**src/rtl/timer_pkg.sv**
```systemverilog
// Shared types and constants for the countdown display controller.
package timer_pkg;

  typedef enum logic [1:0] {IDLE, RUN, PAUSE, EXPIRED} state_t;

  localparam logic [3:0] DIGIT_BLANK = 4'hF;
  localparam logic [3:0] DIGIT_MAX   = 4'd9;

  // BCD decrement of a two-digit value; callers never pass 0,0.
  function automatic logic [7:0] bcd_dec(input logic [3:0] ten, input logic [3:0] one);
    if (one != 4'd0) begin
      return {ten, one - 4'd1};
    end
    return {ten - 4'd1, DIGIT_MAX};
  endfunction

endpackage

```
**src/rtl/countdown_timer_tick_gen.sv**
```systemverilog
// Prescaler: counts 0..DIV-1 while enabled and flags the terminal count.
module tick_gen #(
  parameter int unsigned DIV = 4
) (
  input  logic clk,
  input  logic rst,
  input  logic en,
  input  logic clr,
  output logic tick
);

  localparam int unsigned CW = (DIV > 1) ? $clog2(DIV) : 1;

  logic [CW-1:0] cnt_q, cnt_d;
  logic          at_top;

  assign at_top = (cnt_q == CW'(DIV - 1));
  assign tick   = en & at_top;

  // Clear wins over enable so a reload coinciding with a tick restarts the period.
  always_comb begin
    cnt_d = cnt_q;
    if (clr) begin
      cnt_d = '0;
    end else if (en) begin
      cnt_d = at_top ? '0 : cnt_q + CW'(1);
    end
  end

  always_ff @(posedge clk or posedge rst) begin
    if (rst) begin
      cnt_q <= '0;
    end else begin
      cnt_q <= cnt_d;
    end
  end

endmodule

```
**src/rtl/countdown_timer_ctrl.sv**
```systemverilog
// Two-digit BCD countdown sequencer with start/pause/reload buttons and blinking expiry.
module countdown_timer_ctrl
  import timer_pkg::*;
#(
  parameter int unsigned CLK_HZ    = 50_000_000,
  parameter int unsigned BLINK_DIV = 12_500_000,
  parameter int unsigned START_TEN = 3,
  parameter int unsigned START_ONE = 0
) (
  input  logic       clk,
  input  logic       rst,
  input  logic       startBtn,
  input  logic       pauseBtn,
  input  logic       reloadBtn,
  output logic [3:0] timeLeftTen,
  output logic [3:0] timeLeftOne,
  output logic       running,
  output logic       timeUp,
  output logic       timeUpPulse
);

  if (START_TEN > 9 || START_ONE > 9) begin : g_bad_start
    $error("countdown_timer_ctrl: START digits must be 0..9");
  end
  if (CLK_HZ < 2 || BLINK_DIV < 1) begin : g_bad_div
    $error("countdown_timer_ctrl: CLK_HZ must be >= 2 and BLINK_DIV >= 1");
  end

  localparam int unsigned BW      = (BLINK_DIV > 1) ? $clog2(BLINK_DIV) : 1;
  localparam logic [3:0]  ST_TEN  = 4'(START_TEN);
  localparam logic [3:0]  ST_ONE  = 4'(START_ONE);
  localparam logic        ST_ZERO = (START_TEN == 0) && (START_ONE == 0);

  // Bit order: {reload, pause, start}; events are registered, adding one cycle of latency.
  logic [2:0] btn_prev_q, btn_evt_q, btns;
  logic       start_evt, pause_evt, reload_evt;

  assign btns       = {reloadBtn, pauseBtn, startBtn};
  assign start_evt  = btn_evt_q[0];
  assign pause_evt  = btn_evt_q[1];
  assign reload_evt = btn_evt_q[2];

  always_ff @(posedge clk or posedge rst) begin
    if (rst) begin
      btn_prev_q <= '0;
      btn_evt_q  <= '0;
    end else begin
      btn_prev_q <= btns;
      btn_evt_q  <= btns & ~btn_prev_q;
    end
  end

  state_t          state_q, state_d;
  logic [3:0]      tens_q, tens_d, ones_q, ones_d;
  logic [BW-1:0]   blink_cnt_q, blink_cnt_d;
  logic            phase_q, phase_d;
  logic [3:0]      ten_out_q, ten_out_d, one_out_q, one_out_d;
  logic            running_q, time_up_q, pulse_q;
  logic            tick, pre_clr;
  logic [7:0]      dec;

  tick_gen #(
    .DIV (CLK_HZ)
  ) u_tick_gen (
    .clk  (clk),
    .rst  (rst),
    .en   (state_q == RUN),
    .clr  (pre_clr),
    .tick (tick)
  );

  assign dec = bcd_dec(tens_q, ones_q);

  always_comb begin
    state_d = state_q;
    tens_d  = tens_q;
    ones_d  = ones_q;
    pre_clr = 1'b0;
    if (reload_evt) begin
      state_d = IDLE;
      tens_d  = ST_TEN;
      ones_d  = ST_ONE;
      pre_clr = 1'b1;
    end else begin
      unique case (state_q)
        IDLE: begin
          if (start_evt) begin
            pre_clr = 1'b1;
            state_d = ST_ZERO ? EXPIRED : RUN;
          end
        end
        RUN: begin
          // A tick is applied before a same-cycle pause; expiry overrides the pause.
          if (tick) begin
            tens_d = dec[7:4];
            ones_d = dec[3:0];
            if (dec == 8'h00) begin
              state_d = EXPIRED;
            end else if (pause_evt) begin
              state_d = PAUSE;
            end
          end else if (pause_evt) begin
            state_d = PAUSE;
          end
        end
        PAUSE: begin
          if (pause_evt || start_evt) begin
            state_d = RUN;
          end
        end
        EXPIRED: ;
        default: state_d = IDLE;
      endcase
    end
  end

  always_comb begin
    blink_cnt_d = '0;
    phase_d     = 1'b0;
    if (state_d == EXPIRED && state_q == EXPIRED) begin
      if (blink_cnt_q == BW'(BLINK_DIV - 1)) begin
        phase_d = ~phase_q;
      end else begin
        blink_cnt_d = blink_cnt_q + BW'(1);
        phase_d     = phase_q;
      end
    end
    ten_out_d = (state_d == EXPIRED && phase_d) ? DIGIT_BLANK : tens_d;
    one_out_d = (state_d == EXPIRED && phase_d) ? DIGIT_BLANK : ones_d;
  end

  always_ff @(posedge clk or posedge rst) begin
    if (rst) begin
      state_q     <= IDLE;
      tens_q      <= ST_TEN;
      ones_q      <= ST_ONE;
      blink_cnt_q <= '0;
      phase_q     <= 1'b0;
      ten_out_q   <= ST_TEN;
      one_out_q   <= ST_ONE;
      running_q   <= 1'b0;
      time_up_q   <= 1'b0;
      pulse_q     <= 1'b0;
    end else begin
      state_q     <= state_d;
      tens_q      <= tens_d;
      ones_q      <= ones_d;
      blink_cnt_q <= blink_cnt_d;
      phase_q     <= phase_d;
      ten_out_q   <= ten_out_d;
      one_out_q   <= one_out_d;
      running_q   <= (state_d == RUN);
      time_up_q   <= (state_d == EXPIRED);
      pulse_q     <= (state_d == EXPIRED) && (state_q != EXPIRED);
    end
  end

  assign timeLeftTen = ten_out_q;
  assign timeLeftOne = one_out_q;
  assign running     = running_q;
  assign timeUp      = time_up_q;
  assign timeUpPulse = pulse_q;

endmodule

```
**config.mk**
```make
export PLATFORM = ihp-sg13g2
export DESIGN_NAME = countdown_timer_ctrl
export DESIGN_NICKNAME = d
export VERILOG_FILES = /design/src/rtl/timer_pkg.sv /design/src/rtl/countdown_timer_tick_gen.sv /design/src/rtl/countdown_timer_ctrl.sv
export SDC_FILE = /design/constraint.sdc
export NUM_CORES = 1
export LEC_CHECK = 0
export BUFFER_PORTS_ARGS = -buffer_cell sg13g2_buf_2
export CORE_MARGIN = 35
export CORE_UTILIZATION = 40
export CTS_BUF_LIST = sg13g2_buf_16
export CTS_CLUSTER_DIAMETER = 120
export DETAILED_ROUTE_END_ITERATION = 10
export GPL_TIMING_DRIVEN = 0
export PLACE_DENSITY = 0.61
export SLEW_MARGIN = 25
export SYNTH_ARGS = -nofsm -noshare
export SYNTH_HDL_FRONTEND = slang
export SYNTH_HIERARCHICAL = 1
export SYNTH_SLANG_ARGS = --single-unit
export TNS_END_PERCENT = 50
```
**constraint.sdc**
```tcl
create_clock -name clk -period 2.8 [get_ports clk]
set_clock_uncertainty 0.05 [all_clocks]
set_input_delay 0.14 -clock clk [delete_from_list [all_inputs] [get_ports clk]]
set_output_delay 0.14 -clock clk [all_outputs]
set_load 0.005 [all_outputs]
```
# Word-level counts from Yosys, hierarchy flattened

Index checks and enable logic that the tools add are counted.

Register bits after elaboration: 78
Bits of input ports: 5
Output and inout port bits: 11
Logic and storage cells: 65

Add/subtract/negate cells: 4
Equality and inequality tests: 8
Muxes and demuxes: 28
Bitwise logic cells: 4
Reduce and logical (&&, ||, !) cells: 8

Operator list:

| operator                                                            | number |
|---|---|
| 26-bit two-way mux                                                  | 3 |
| 24-bit two-way mux                                                  | 2 |
| 4-bit two-way mux                                                   | 8 |
| 26-bit by 1-bit adder with 26-bit output (second input constant)    | 1 |
| 26-bit == test (second input constant)                              | 1 |
| 24-bit by 1-bit adder with 24-bit output (second input constant)    | 1 |
| 24-bit == test (second input constant)                              | 1 |
| 8-bit two-way mux                                                   | 2 |
| 2-bit two-way mux                                                   | 6 |
| 8-bit zero test                                                     | 1 |
| 4-bit by 1-bit subtractor with 4-bit output (second input constant) | 2 |
| 2-bit == test (second input constant)                               | 3 |
| 1-bit two-way mux                                                   | 6 |
| 2-bit case mux with 3 select lines                                  | 1 |
| 2-bit by 1-bit == test with 1-bit output (second input constant)    | 2 |
| 4-bit nonzero test                                                  | 1 |
| 3-bit AND                                                           | 1 |
| 1-bit logical AND                                                   | 3 |
| 3-bit NOT                                                           | 1 |
| 2-bit zero test                                                     | 1 |
| 2-bit != test (second input constant)                               | 1 |
| 2-bit nonzero test                                                  | 1 |
| 1-bit AND                                                           | 1 |
| 1-bit logical OR                                                    | 1 |
| 1-bit NOT                                                           | 1 |

# Depth between registers and ports, before layout

Gate-level depths: netlist (run 1).

Word-level depth: 13
Depth in mapped cells: 9
Depth with buffers taken out: 9

# By module

Netlist (run 1), hierarchy kept.

By module, submodules not included:

| module               | times used | cells an instance | area each (um2) | seq. area each (um2) |
|---|---|---|---|---|
| countdown_timer_ctrl | 1          | 221               | 4,220.3         | 2,547.4 |
| tick_gen             | 1          | 180               | 2,763.2         | 1,273.7 |

# Least setup slack after synthesis (run 1)

Ideal clock, no wire load.

Path type: register to register
From: register u_tick_gen.cnt_q[3]
To: register ten_out_q[2], in the netlist timeLeftTen[2]
Setup time: 119 ps
Arrival: 1,700 ps
Required time: 2,631 ps
Setup slack: 931 ps
Cell stages (with the launch flop): 10
Path buffers: 0
Period minus slack after synthesis: 1,869 ps
Cell sequence: dfrbpq_1 nand4_1 nor2_1 and4_1 and2_1 nand3b_1 or2_1 nor4_1 mux2_1 or2_1

Elaborated cells between the ends (all ways): 13
Classes of those cells: eq/ne: 2; mux: 8; bitwise: 1; reduce/logical: 2

RTL lines:

| what                     | RTL line                       | source |
|---|---|---|
| start: declaration       | countdown_timer_tick_gen.sv:14 | `logic [CW-1:0] cnt_q, cnt_d;` |
| start signal: assignment | countdown_timer_tick_gen.sv:34 | `cnt_q <= cnt_d;` |
| 26-bit == test           | countdown_timer_tick_gen.sv:17 | `assign at_top = (cnt_q == CW'(DIV - 1));` |
| 1-bit AND                | countdown_timer_tick_gen.sv:18 | `assign tick = en & at_top;` |
| net tick                 | countdown_timer_ctrl.sv:59     | `logic tick, pre_clr;` |
| 4-bit two-way mux        | countdown_timer_ctrl.sv:94     | `if (tick) begin` |
| 4-bit two-way mux        | countdown_timer_ctrl.sv:85     | `unique case (state_q)` |
| 4-bit two-way mux        | countdown_timer_ctrl.sv:79     | `if (reload_evt) begin` |
| net tens_d[2]            | countdown_timer_ctrl.sv:54     | `logic [3:0] tens_q, tens_d, ones_q, ones_d;` |
| 4-bit two-way mux        | countdown_timer_ctrl.sv:128    | `ten_out_d = (state_d == EXPIRED && phase_d) ? DIGIT_BLANK : tens_d;` |
| net ten_out_d[2]         | countdown_timer_ctrl.sv:57     | `logic [3:0] ten_out_q, ten_out_d, one_out_q, one_out_d;` |
| end signal: assignment   | countdown_timer_ctrl.sv:150    | `ten_out_q <= ten_out_d;` |
| end: declaration         | countdown_timer_ctrl.sv:57     |  |

The timed path passes the listed nets, and every way through them passes these cells.
A chain may end at the register's enable or synchronous reset.

# Final worst setup path (run 1)

From: register u_tick_gen.cnt_q[4]
To: register ten_out_q[2], in the netlist timeLeftTen[2]

The elaborated chain is that of the path after synthesis.

==> metrics.yaml, run 1 <==
place:
  hpwl_mm: 7.942
  gp_congestion: 0.4781
  port_buffers: 15
  placed_cells: 443
cells_and_area:
  syn_to_final_growth_pct: 16.65
  multi_input_area_mm2: 0.002905
  layout_commonest_cell: "dfrbpq_1"
  finalNonFillerCells: 465
  fillCellCount: 975
  num_antenna_cells: 0
  final_cell_mix: "dfrbpq_1, nor2_1, buf_1"
  layout-drive-gt1-share_pct: 9.247
  ff_latch_area_mm2: 0.003821
  final_nets: 470
clock_network:
  clock_path_buffers: 2
  htreeDepth: 4
  path_clk_slew_ns: 0.02
  cts_tree: "done"
  cts_buffers: 17
  clk_latency_ns: 0.22
  cts_resized: 0
  cts_setup_buffers: 0
  clock-sinks: 78
  clk_root_buffer_cell: "buf_16"
synth:
  syn-cell-area_mm2: 0.006984
  ys_top_cells_by_area: "dfrbpq_1, nor2_1, xor2_1, nand3_1, nand4_1"
  netlist.area_leader.share_pct: 54.72
  yosysWarnings: 4
  ys_seq_elements: 78
  synth_cell_type_count: 32
  avgSynthCellArea_um2: 17.42
  synth_nets: 406
  netlist_instances: 401
  yosysSeqAreaShare_pct: 54.72
  yosysTopAreaCell: "dfrbpq_1"
  ys.flop_type: "dfrbpq_1"
critical_path:
  cp.required_ns: 2.85
  endpoint_kind: "flip-flop"
  reg2reg_from: "u_tick_gen/cnt_q[4]"
  crit_chain: "nand4_1, nor2_1, and4_1, and2_1, nand3b_1, or2_1, nor4_1, mux2_1, or2_1"
  worstPathMaxFanout: 7
  cp_common_cell: "or2_1"
  r2r_setup_slack_ns: 0.53
  worstPathArrival_ns: 2.33
  r2r_cells: 9
  max_stage_delay_ns: 0.32
  path_class: "reg2reg"
  cp_slowest_cell: "nand4_1"
  r2r_end: "timeLeftTen[2]"
  crit_path_start_kind: "flip-flop"
routing:
  post-route-drc-count: 0
  wl_mm: 10.74
  dr.pass1.iters: 4
  postRouteAntennaNets: 0
  post_drt_wl_per_cell_um: 23.10
  num_vias: 2944
  vias_per_cell: 6.331
  drtIter0Drc: 126
sta:
  finalCritPeriodShare_pct: 81.19
  maxSlewHeadroom_pct: 83.98
  maxSlewViolCount: 0
  hold_viol_final: 0
  fin_tns_setup_ns: 0
  rsz0062_at_grt: "false"
  drv_fanout: 1
  worst_slew_pin_slew_ns: 0.4016
  layout_min_cycle_time_ns: 2.273
  fmax_mhz: 439.9
  setup_violations: 0
floorplan:
  rows: 34
  die_area_mm2: 0.04086
  die_w_um: 202.1
  design.core.area_mm2: 0.01696
  die_h_um: 202.1
  initial_core_util_pct: 41.17
  nWellTaps: 0
  ios: 16
worst_hold_path:
  hold_path_end: "btn_evt_q[2]"
  hold_class: "reg2reg"
  hold_depth: 1
  hp-start: "btn_prev_q[2]"
global_routing:
  grtUsagemetal3_pct: 5.767
  grt_use_metal4_pct: 0
  grt_pass1_vias: 3017
  top_usage_layer: "Metal2"
  metal2_usage_pct: 9.188
  grt_max_degree: 17
  grt_overflow: 0
  antenna_found_initial: 0
  track_usage_pct: 3.649
  grt_pass1_wl_mm: 17.92
power:
  switching_share_pct: 15.21
  intPower_w: 0.002455
  p_leak_nw: 596.3
  p_clk_share_pct: 42.7
  vdd_ir_drop_max_mv: 6.381
  seq_power_share_pct: 53.8
  powerDensity_mw_per_mm2: 355.4
  power_frac_comb_pct: 3.5
  switching_power_w: 0.0004404
run:
  cap_violations: 0
outcome:
  status: "finished, violations left"
  violations: "fanout limit"
## final cells by class
class	instances	area share (%)
timing repair buffer	45	4.677
clock buffer	17	9.465
buffer	13	1.693
multi-input combinational	288	35.66
sequential	78	46.90
clock inverter	2	0.1336
inverter	22	1.470
## worst max-delay path, delay by kind of cell (launching register included)
kind | cells | cell delay [ns]
AND/OR/NAND/NOR | 8 | 1.69
flip-flops | 1 | 0.21
multiplexers | 1 | 0.21
## metal layers
layer / up-vias / wire length (µm)
Metal1: 1561 / -
Metal4: 2 / 240
Metal2: 1336 / 5771
Metal5: - / 24
Metal3: 45 / 4704
## cell families (layout without fill, tap and decap cells)
kind of cell	Yosys count	in the layout	share of synthesized area, %
AND/OR/NAND/NOR	221	221	29.00
flip-flops	78	78	54.72
XOR/XNOR	37	37	7.690
buffers and inverters	35	99	3.689
AO/OA/AOI/OAI	26	26	3.869
multiplexers	4	4	1.039
## stage by stage
step                      area (µm²)  utilization (%)  power (W)  hold slack, ns  setup slack, ns
after floorplan                 6984                -   0.001631          0.1222           0.9310
after global placement          7120            41.97   0.001658          0.1694           0.5719
final                           8147            48.02   0.002896          0.1765           0.5266
after detailed placement        7316            43.12   0.001669          0.1722           0.5331
after global routing            8147            48.02   0.002977          0.1895           0.3699
after CTS                       8147            48.02   0.002917          0.1787           0.5387
## worst max path at each step
stage                        startpoint        endpoint  slack (ns)
finish              u_tick_gen/cnt_q[4]  timeLeftTen[2]        0.53
global route        u_tick_gen/cnt_q[4]  timeLeftTen[2]        0.37
CTS                 u_tick_gen/cnt_q[4]  timeLeftTen[2]        0.54
detailed placement  u_tick_gen/cnt_q[4]  timeLeftTen[2]        0.53
global placement    u_tick_gen/cnt_q[2]  timeLeftTen[2]        0.57
floorplan           u_tick_gen/cnt_q[3]  timeLeftTen[2]        0.93
## state kept, by name, indices dropped and copies added (netlist names)
register,flops
blink_cnt_q,24
btn_evt_q,3
btn_prev_q,3
ones_q,4
phase_q,1
running,1
state_q,2
tens_q,4
timeLeftOne,4
timeLeftTen,4
timeUp,1
timeUpPulse,1
u_tick_gen/cnt_q,26
## power by group through the flow
| stage | logic, W | clock network [W] | registers [W] |
|---|---|---|---|
| 2_1_floorplan | 0.0000642 | 0 | 0.00157 |
| 3_3_place_gp | 0.0000870 | 0 | 0.00157 |
| 3_5_place_dp | 0.0000990 | 0 | 0.00157 |
| 4_1_cts | 0.000102 | 0.00126 | 0.00156 |
| 5_1_grt | 0.000112 | 0.00130 | 0.00156 |
| 6_report | 0.0000999 | 0.00124 | 0.00156 |
## cells in the mapped netlist, types with 8 or more instances
library cell and number:
nor3_1 11, nor2b_1 11, dfrbpq_1 78, nor2_1 59, or2_1 14, inv_1 22, buf_1 8, nor4_1 11
nand2_1 31, nand4_1 22, xor2_1 26, a21oi_1 9, xnor2_1 11, nand3_1 28
## timing repair
item,in CTS,in global routing
setup endpoints to repair,0,0
endpoints found under the hold margin,3,0
hold buffers,3,0
Note: power is estimated with default switching activity, not from simulation.
==> inputs of run 2 (changes only) <==
==> constraint.sdc (replaced) <==
create_clock -name clk -period 2.31 [get_ports clk]
set_clock_uncertainty 0.05 [all_clocks]
set_input_delay 0.1155 -clock clk [delete_from_list [all_inputs] [get_ports clk]]
set_output_delay 0.1155 -clock clk [all_outputs]
set_load 0.005 [all_outputs]
==> run 2 against run 1 <==
Against the previous run:
- the flow still finishes with violations (fanout limit)
- design area barely moved
- final cell count is the same
- hold slack is essentially flat
- via count rose by 0.65%
- total power is 21% higher
- fmax is 4.4% higher
- non-clock buffer count is the same
- register-to-register slack worse by 0.39 ns
- global-route usage is the same
- critical path type unchanged
- highest routed layer unchanged
==> metrics.yaml, run 2 (synthesized netlist as in run 1, its figures left out) <==
outcome:
  status: "finished, violations left"
  violations: "fanout limit"
critical_path:
  worstPathMaxFanout: 7
  cp.required_ns: 2.36
  crit_path_start_kind: "flip-flop"
  worstPathArrival_ns: 2.23
  endpoint_kind: "flip-flop"
  r2r_cells: 9
  path_class: "reg2reg"
cells_and_area:
  syn_to_final_growth_pct: 16.71
  layout-drive-gt1-share_pct: 9.462
  num_antenna_cells: 0
  layout_commonest_cell: "dfrbpq_1"
  regMostFlops: "u_tick_gen/cnt_q"
  fin_util_pct: 48.04
  top_regs: "u_tick_gen/cnt_q (26), blink_cnt_q (24)"
  design_area_mm2: 0.008150
  finalNonFillerCells: 465
  final_nets: 470
  largest_reg_flops: 26
  fillCellCount: 975
  final_cell_mix: "dfrbpq_1, nor2_1, buf_1"
clock_network:
  htreeDepth: 4
  cts_buffers: 17
  cts_tree: "done"
  path_clk_slew_ns: 0.02
  cts_setup_buffers: 0
  clk_root_buffer_cell: "buf_16"
  clock-sinks: 78
  clock_path_buffers: 2
  clk_latency_ns: 0.22
power:
  switching_power_w: 0.0005327
  powerDensity_mw_per_mm2: 430.5
  p_clk_share_pct: 42.7
  p_leak_nw: 596.0
  switching_share_pct: 15.18
  power_frac_comb_pct: 3.4
  intPower_w: 0.002975
  vdd_ir_drop_max_mv: 7.734
  seq_power_share_pct: 53.9
sta:
  maxSlewViolCount: 0
  finalCritPeriodShare_pct: 94.29
  rsz0062_at_grt: "false"
  setup_violations: 0
  hold_viol_final: 0
  fmax_mhz: 459.1
  worst_slew_pin_slew_ns: 0.4016
  layout_min_cycle_time_ns: 2.178
  drv_fanout: 1
  fin_ws_ns: 0.1318
  fin_tns_setup_ns: 0
  maxSlewHeadroom_pct: 83.98
place:
  placed_area_mm2: 0.007316
  port_buffers: 15
  gp_congestion: 0.4781
  hpwl_mm: 7.942
  dp_slack_ns: 0.04305
  placed_cells: 443
run:
  cap_violations: 0
floorplan:
  die_w_um: 202.1
  die_h_um: 202.1
  ios: 16
  initial_core_util_pct: 41.17
  nWellTaps: 0
  die_area_mm2: 0.04086
  design.core.area_mm2: 0.01696
  rows: 34
routing:
  drtIter0Drc: 127
  postRouteAntennaNets: 0
  post-route-drc-count: 0
  num_vias: 2963
  wl_mm: 10.78
  post_drt_wl_per_cell_um: 23.18
  vias_per_cell: 6.372
  dr.pass1.iters: 5
worst_hold_path:
  hold_class: "reg2reg"
  hold_depth: 1
global_routing:
  grt_max_degree: 17
  grt_pass1_vias: 3017
  track_usage_pct: 3.649
  grt_overflow: 0
  grt_pass1_wl_mm: 17.92
  antenna_found_initial: 0
-- run 2: cell types whose count changed in the layout (fill, tap and decap cells not counted) --
cell,change
nor2_2,+1
nor2_1,-1
-- run 2: through the flow --
step	hold WS (ns)	total power (W)
4_1_cts	0.1787	0.003535
5_1_grt	0.1895	0.003608
3_3_place_gp	0.1627	0.002010
2_1_floorplan	0.09773	0.001977
3_5_place_dp	0.1631	0.002023
6_report	0.1765	0.003509
-- run 2: what timing repair did --
action	CTS	global route
endpoints found under the hold margin	4	0
hold buffers	3	0
resized for setup	0	1
setup endpoints to repair	0	8
-- run 2: critical path: stages (launching register included) --
cell and delay [ns]:
dfrbpq_1 0.22, nand4_1 0.35, nor2_2 0.23, and4_1 0.23
and2_1 0.13, nand3b_1 0.20, or2_1 0.19, nor4_1 0.17
mux2_1 0.21, or2_1 0.10
-- run 2: worst paths after layout --
path / startpoint / end / slack (ns)
hold / removal: btn_prev_q[2] / btn_evt_q[2] / 0.18
hold reg to reg: btn_prev_q[2] / btn_evt_q[2] / 0.18
max in group asynchronous: rst / blink_cnt_q[8] / 1.43
setup / recovery: u_tick_gen/cnt_q[2] / timeLeftTen[2] / 0.13
setup reg to reg: u_tick_gen/cnt_q[2] / timeLeftTen[2] / 0.13
min in group asynchronous: rst / u_tick_gen/cnt_q[22] / 0.27
-- run 2: cell type report --
type | count | area (µm²) | area share (%)
Buffer | 13 | 137.9 | 1.692
Clock buffer | 17 | 771.1 | 9.461
Clock inverter | 2 | 10.89 | 0.1336
Inverter | 22 | 119.8 | 1.469
Multi-Input combinational cell | 288 | 2908 | 35.69
Sequential cell | 78 | 3821 | 46.88
Timing Repair Buffer | 45 | 381.0 | 4.675
-- run 2: power by group through the flow --
stage / clock network, W / registers [W] / logic, W
floorplan: 0 / 0.00190 / 0.0000778
global placement: 0 / 0.00190 / 0.000105
detailed placement: 0 / 0.00190 / 0.000120
CTS: 0.00152 / 0.00189 / 0.000123
global route: 0.00158 / 0.00189 / 0.000136
finish: 0.00150 / 0.00189 / 0.000121
-- run 2: layer usage --
layer	routed length (µm)	vias up	GRT usage, %
Metal1	-	1560	-
Metal3	4717	55	5.767
Metal2	5766	1345	9.188
Metal4	275	3	0
Metal5	20	-	0
==> inputs of run 3 (changes only) <==
--- a/config.mk
+++ b/config.mk
@@ -12,7 +12,8 @@
 export CTS_CLUSTER_DIAMETER = 120
 export DETAILED_ROUTE_END_ITERATION = 10
 export GPL_TIMING_DRIVEN = 0
-export PLACE_DENSITY = 0.61
+export PLACE_DENSITY = 0.66
+export RECOVER_POWER = 25
 export SLEW_MARGIN = 25
 export SYNTH_ARGS = -nofsm -noshare
 export SYNTH_HDL_FRONTEND = slang
==> run 3 against run 2 <==
Against the previous run:
- highest routed layer is now Metal4
- combinational power hardly changed
- count of clock-buffer cells in the layout stayed put
- sequential share of layout area is 0.14 points lower
- setup slack better by 0.095 ns
- the run still ends with fanout limit unresolved
- routed wire length is 0.50% higher
==> metrics.yaml, run 3 (synthesized netlist as in run 1, its figures left out) <==
floorplan:
  rows: 34
  ios: 16
  nWellTaps: 0
  die_area_mm2: 0.04086
  die_w_um: 202.1
  initial_core_util_pct: 41.17
  die_h_um: 202.1
  design.core.area_mm2: 0.01696
run:
  cap_violations: 0
routing:
  post_drt_wl_per_cell_um: 23.15
  post-route-drc-count: 0
  metal4_length_um: 265
  route.metal3.wl_mm: 4.689
  wl_metal2_mm: 5.878
  top_layer_used: "Metal4"
  postRouteAntennaNets: 0
  dr.pass1.iters: 4
  num_vias: 2990
  vias_per_cell: 6.389
  drtIter0Drc: 103
  wl_mm: 10.83
critical_path:
  r2r_cells: 9
  reg2reg_from: "u_tick_gen/cnt_q[20]"
  worstPathArrival_ns: 2.13
  max_stage_delay_ns: 0.29
  cp_slowest_cell: "nand4_1"
  path_buf_inv: 0
  path_class: "reg2reg"
  cp_common_cell: "or2_1"
  crit_chain: "nand4_1, nor3_1, and4_1, and2_1, nand3b_1, or2_1, nor4_1, mux2_1, or2_1"
  worstPathMaxFanout: 5
  critPathTopFamily: "simple AND/OR/NAND/NOR gates"
  r2r_setup_slack_ns: 0.23
  r2r_end: "timeLeftTen[2]"
  cp.required_ns: 2.36
  endpoint_kind: "flip-flop"
  crit_path_start_kind: "flip-flop"
clock_network:
  clk_root_buffer_cell: "buf_16"
  clk_latency_ns: 0.21
  htreeDepth: 4
  clock_path_buffers: 2
  cts_buffers: 17
  path_clk_slew_ns: 0.02
  clock-sinks: 78
  cts_tree: "done"
outcome:
  violations: "fanout limit"
  status: "finished, violations left"
cells_and_area:
  layout_commonest_cell: "dfrbpq_1"
  layout-drive-gt1-share_pct: 8.974
  regMostFlops: "u_tick_gen/cnt_q"
  top_regs: "u_tick_gen/cnt_q (26), blink_cnt_q (24)"
  num_antenna_cells: 0
  syn_to_final_growth_pct: 17.04
  final_nets: 473
  design_area_mm2: 0.008174
  finalNonFillerCells: 468
  final_cell_mix: "dfrbpq_1, nor2_1, buf_1"
  fin_util_pct: 48.18
  largest_reg_flops: 26
place:
  port_buffers: 15
  placed_cells: 443
  gp_congestion: 0.4792
  hpwl_mm: 7.970
  placed_area_mm2: 0.007316
global_routing:
  antenna_found_initial: 0
  grt_pass1_vias: 2975
  grt_max_degree: 17
  track_usage_pct: 3.608
  grt_pass1_wl_mm: 17.62
  grt_overflow: 0
sta:
  maxSlewHeadroom_pct: 83.25
  setup_violations: 0
  fin_tns_setup_ns: 0
  fmax_mhz: 480.1
  finalCritPeriodShare_pct: 90.17
  maxSlewViolCount: 0
  drv_fanout: 1
  worst_slew_pin_slew_ns: 0.4200
  layout_min_cycle_time_ns: 2.083
  hold_viol_final: 0
  rsz0062_at_grt: "false"
power:
  switching_power_w: 0.0005223
  vdd_ir_drop_max_mv: 4.809
  power_frac_comb_pct: 3.5
  powerDensity_mw_per_mm2: 428.0
  intPower_w: 0.002976
  power_w: 0.003498
  p_clk_share_pct: 42.5
  seq_power_share_pct: 54.0
  switching_share_pct: 14.93
  p_leak_nw: 599.5
worst_hold_path:
  hp-start: "btn_prev_q[2]"
  hold_class: "reg2reg"
  hold_depth: 1
  hold_path_end: "btn_evt_q[2]"
run 3: cell count changes in the layout (fill, tap and decap cells not counted), sizes merged:
cell,change
buf,+3
run 3: metal layers:
metal,up-vias,global-route usage (%)
Metal1,1567,-
Metal2,1344,8.989
Metal3,79,5.758
Metal4,0,0.02098
Metal5,-,0
run 3: worst reg2reg max path: stages, from the launching register on:
cell and delay [ns]:
dfrbpq_1 0.21, nand4_1 0.29, nor3_1 0.16, and4_1 0.25
and2_1 0.13, nand3b_1 0.19, or2_1 0.19, nor4_1 0.19
mux2_1 0.21, or2_1 0.10
run 3: metrics by stage:
| stage | hold slack [ns] | setup slack [ns] |
|---|---|---|
| after floorplan | 0.09773 | 0.4410 |
| after global routing | 0.1782 | 0.1067 |
| final | 0.1719 | 0.2270 |
| after CTS | 0.1766 | 0.08213 |
| after global placement | 0.1624 | 0.09163 |
| after detailed placement | 0.1634 | 0.1006 |
run 3: worst max-delay path by stage:
stage	startpoint	to	slack [ns]	cells past startpoint
after CTS	u_tick_gen/cnt_q[3]	timeLeftTen[2]	0.08	9
after global routing	u_tick_gen/cnt_q[21]	timeLeftTen[2]	0.11	9
after global placement	u_tick_gen/cnt_q[3]	timeLeftTen[2]	0.09	9
final	u_tick_gen/cnt_q[20]	timeLeftTen[2]	0.23	9
after floorplan	u_tick_gen/cnt_q[3]	timeLeftTen[2]	0.44	9
after detailed placement	u_tick_gen/cnt_q[3]	timeLeftTen[2]	0.10	9
run 3: repair_timing:
action / CTS / global route
gates resized for setup: 0 / 1
setup endpoints to repair: 0 / 7
endpoints found under the hold margin: 4 / 0
hold buffers: 3 / 0
setup buffers: 0 / 3
run 3: cell type report:
class                      count  area (µm²)
inverter                      22       119.8
multi-input combinational    288        2908
fill                         952        8791
timing repair buffer          48       404.6
sequential                    78        3821
buffer                        13       137.9
clock inverter                 2       10.89
clock buffer                  17       771.1
run 3: power by group through the flow:
| stage | clock, W | sequential (W) | combinational [W] |
|---|---|---|---|
| 2_1_floorplan | 0 | 0.00190 | 0.0000778 |
| 3_3_place_gp | 0 | 0.00190 | 0.000104 |
| 3_5_place_dp | 0 | 0.00190 | 0.000120 |
| 4_1_cts | 0.00151 | 0.00189 | 0.000123 |
| 5_1_grt | 0.00155 | 0.00189 | 0.000137 |
| 6_report | 0.00149 | 0.00189 | 0.000121 |
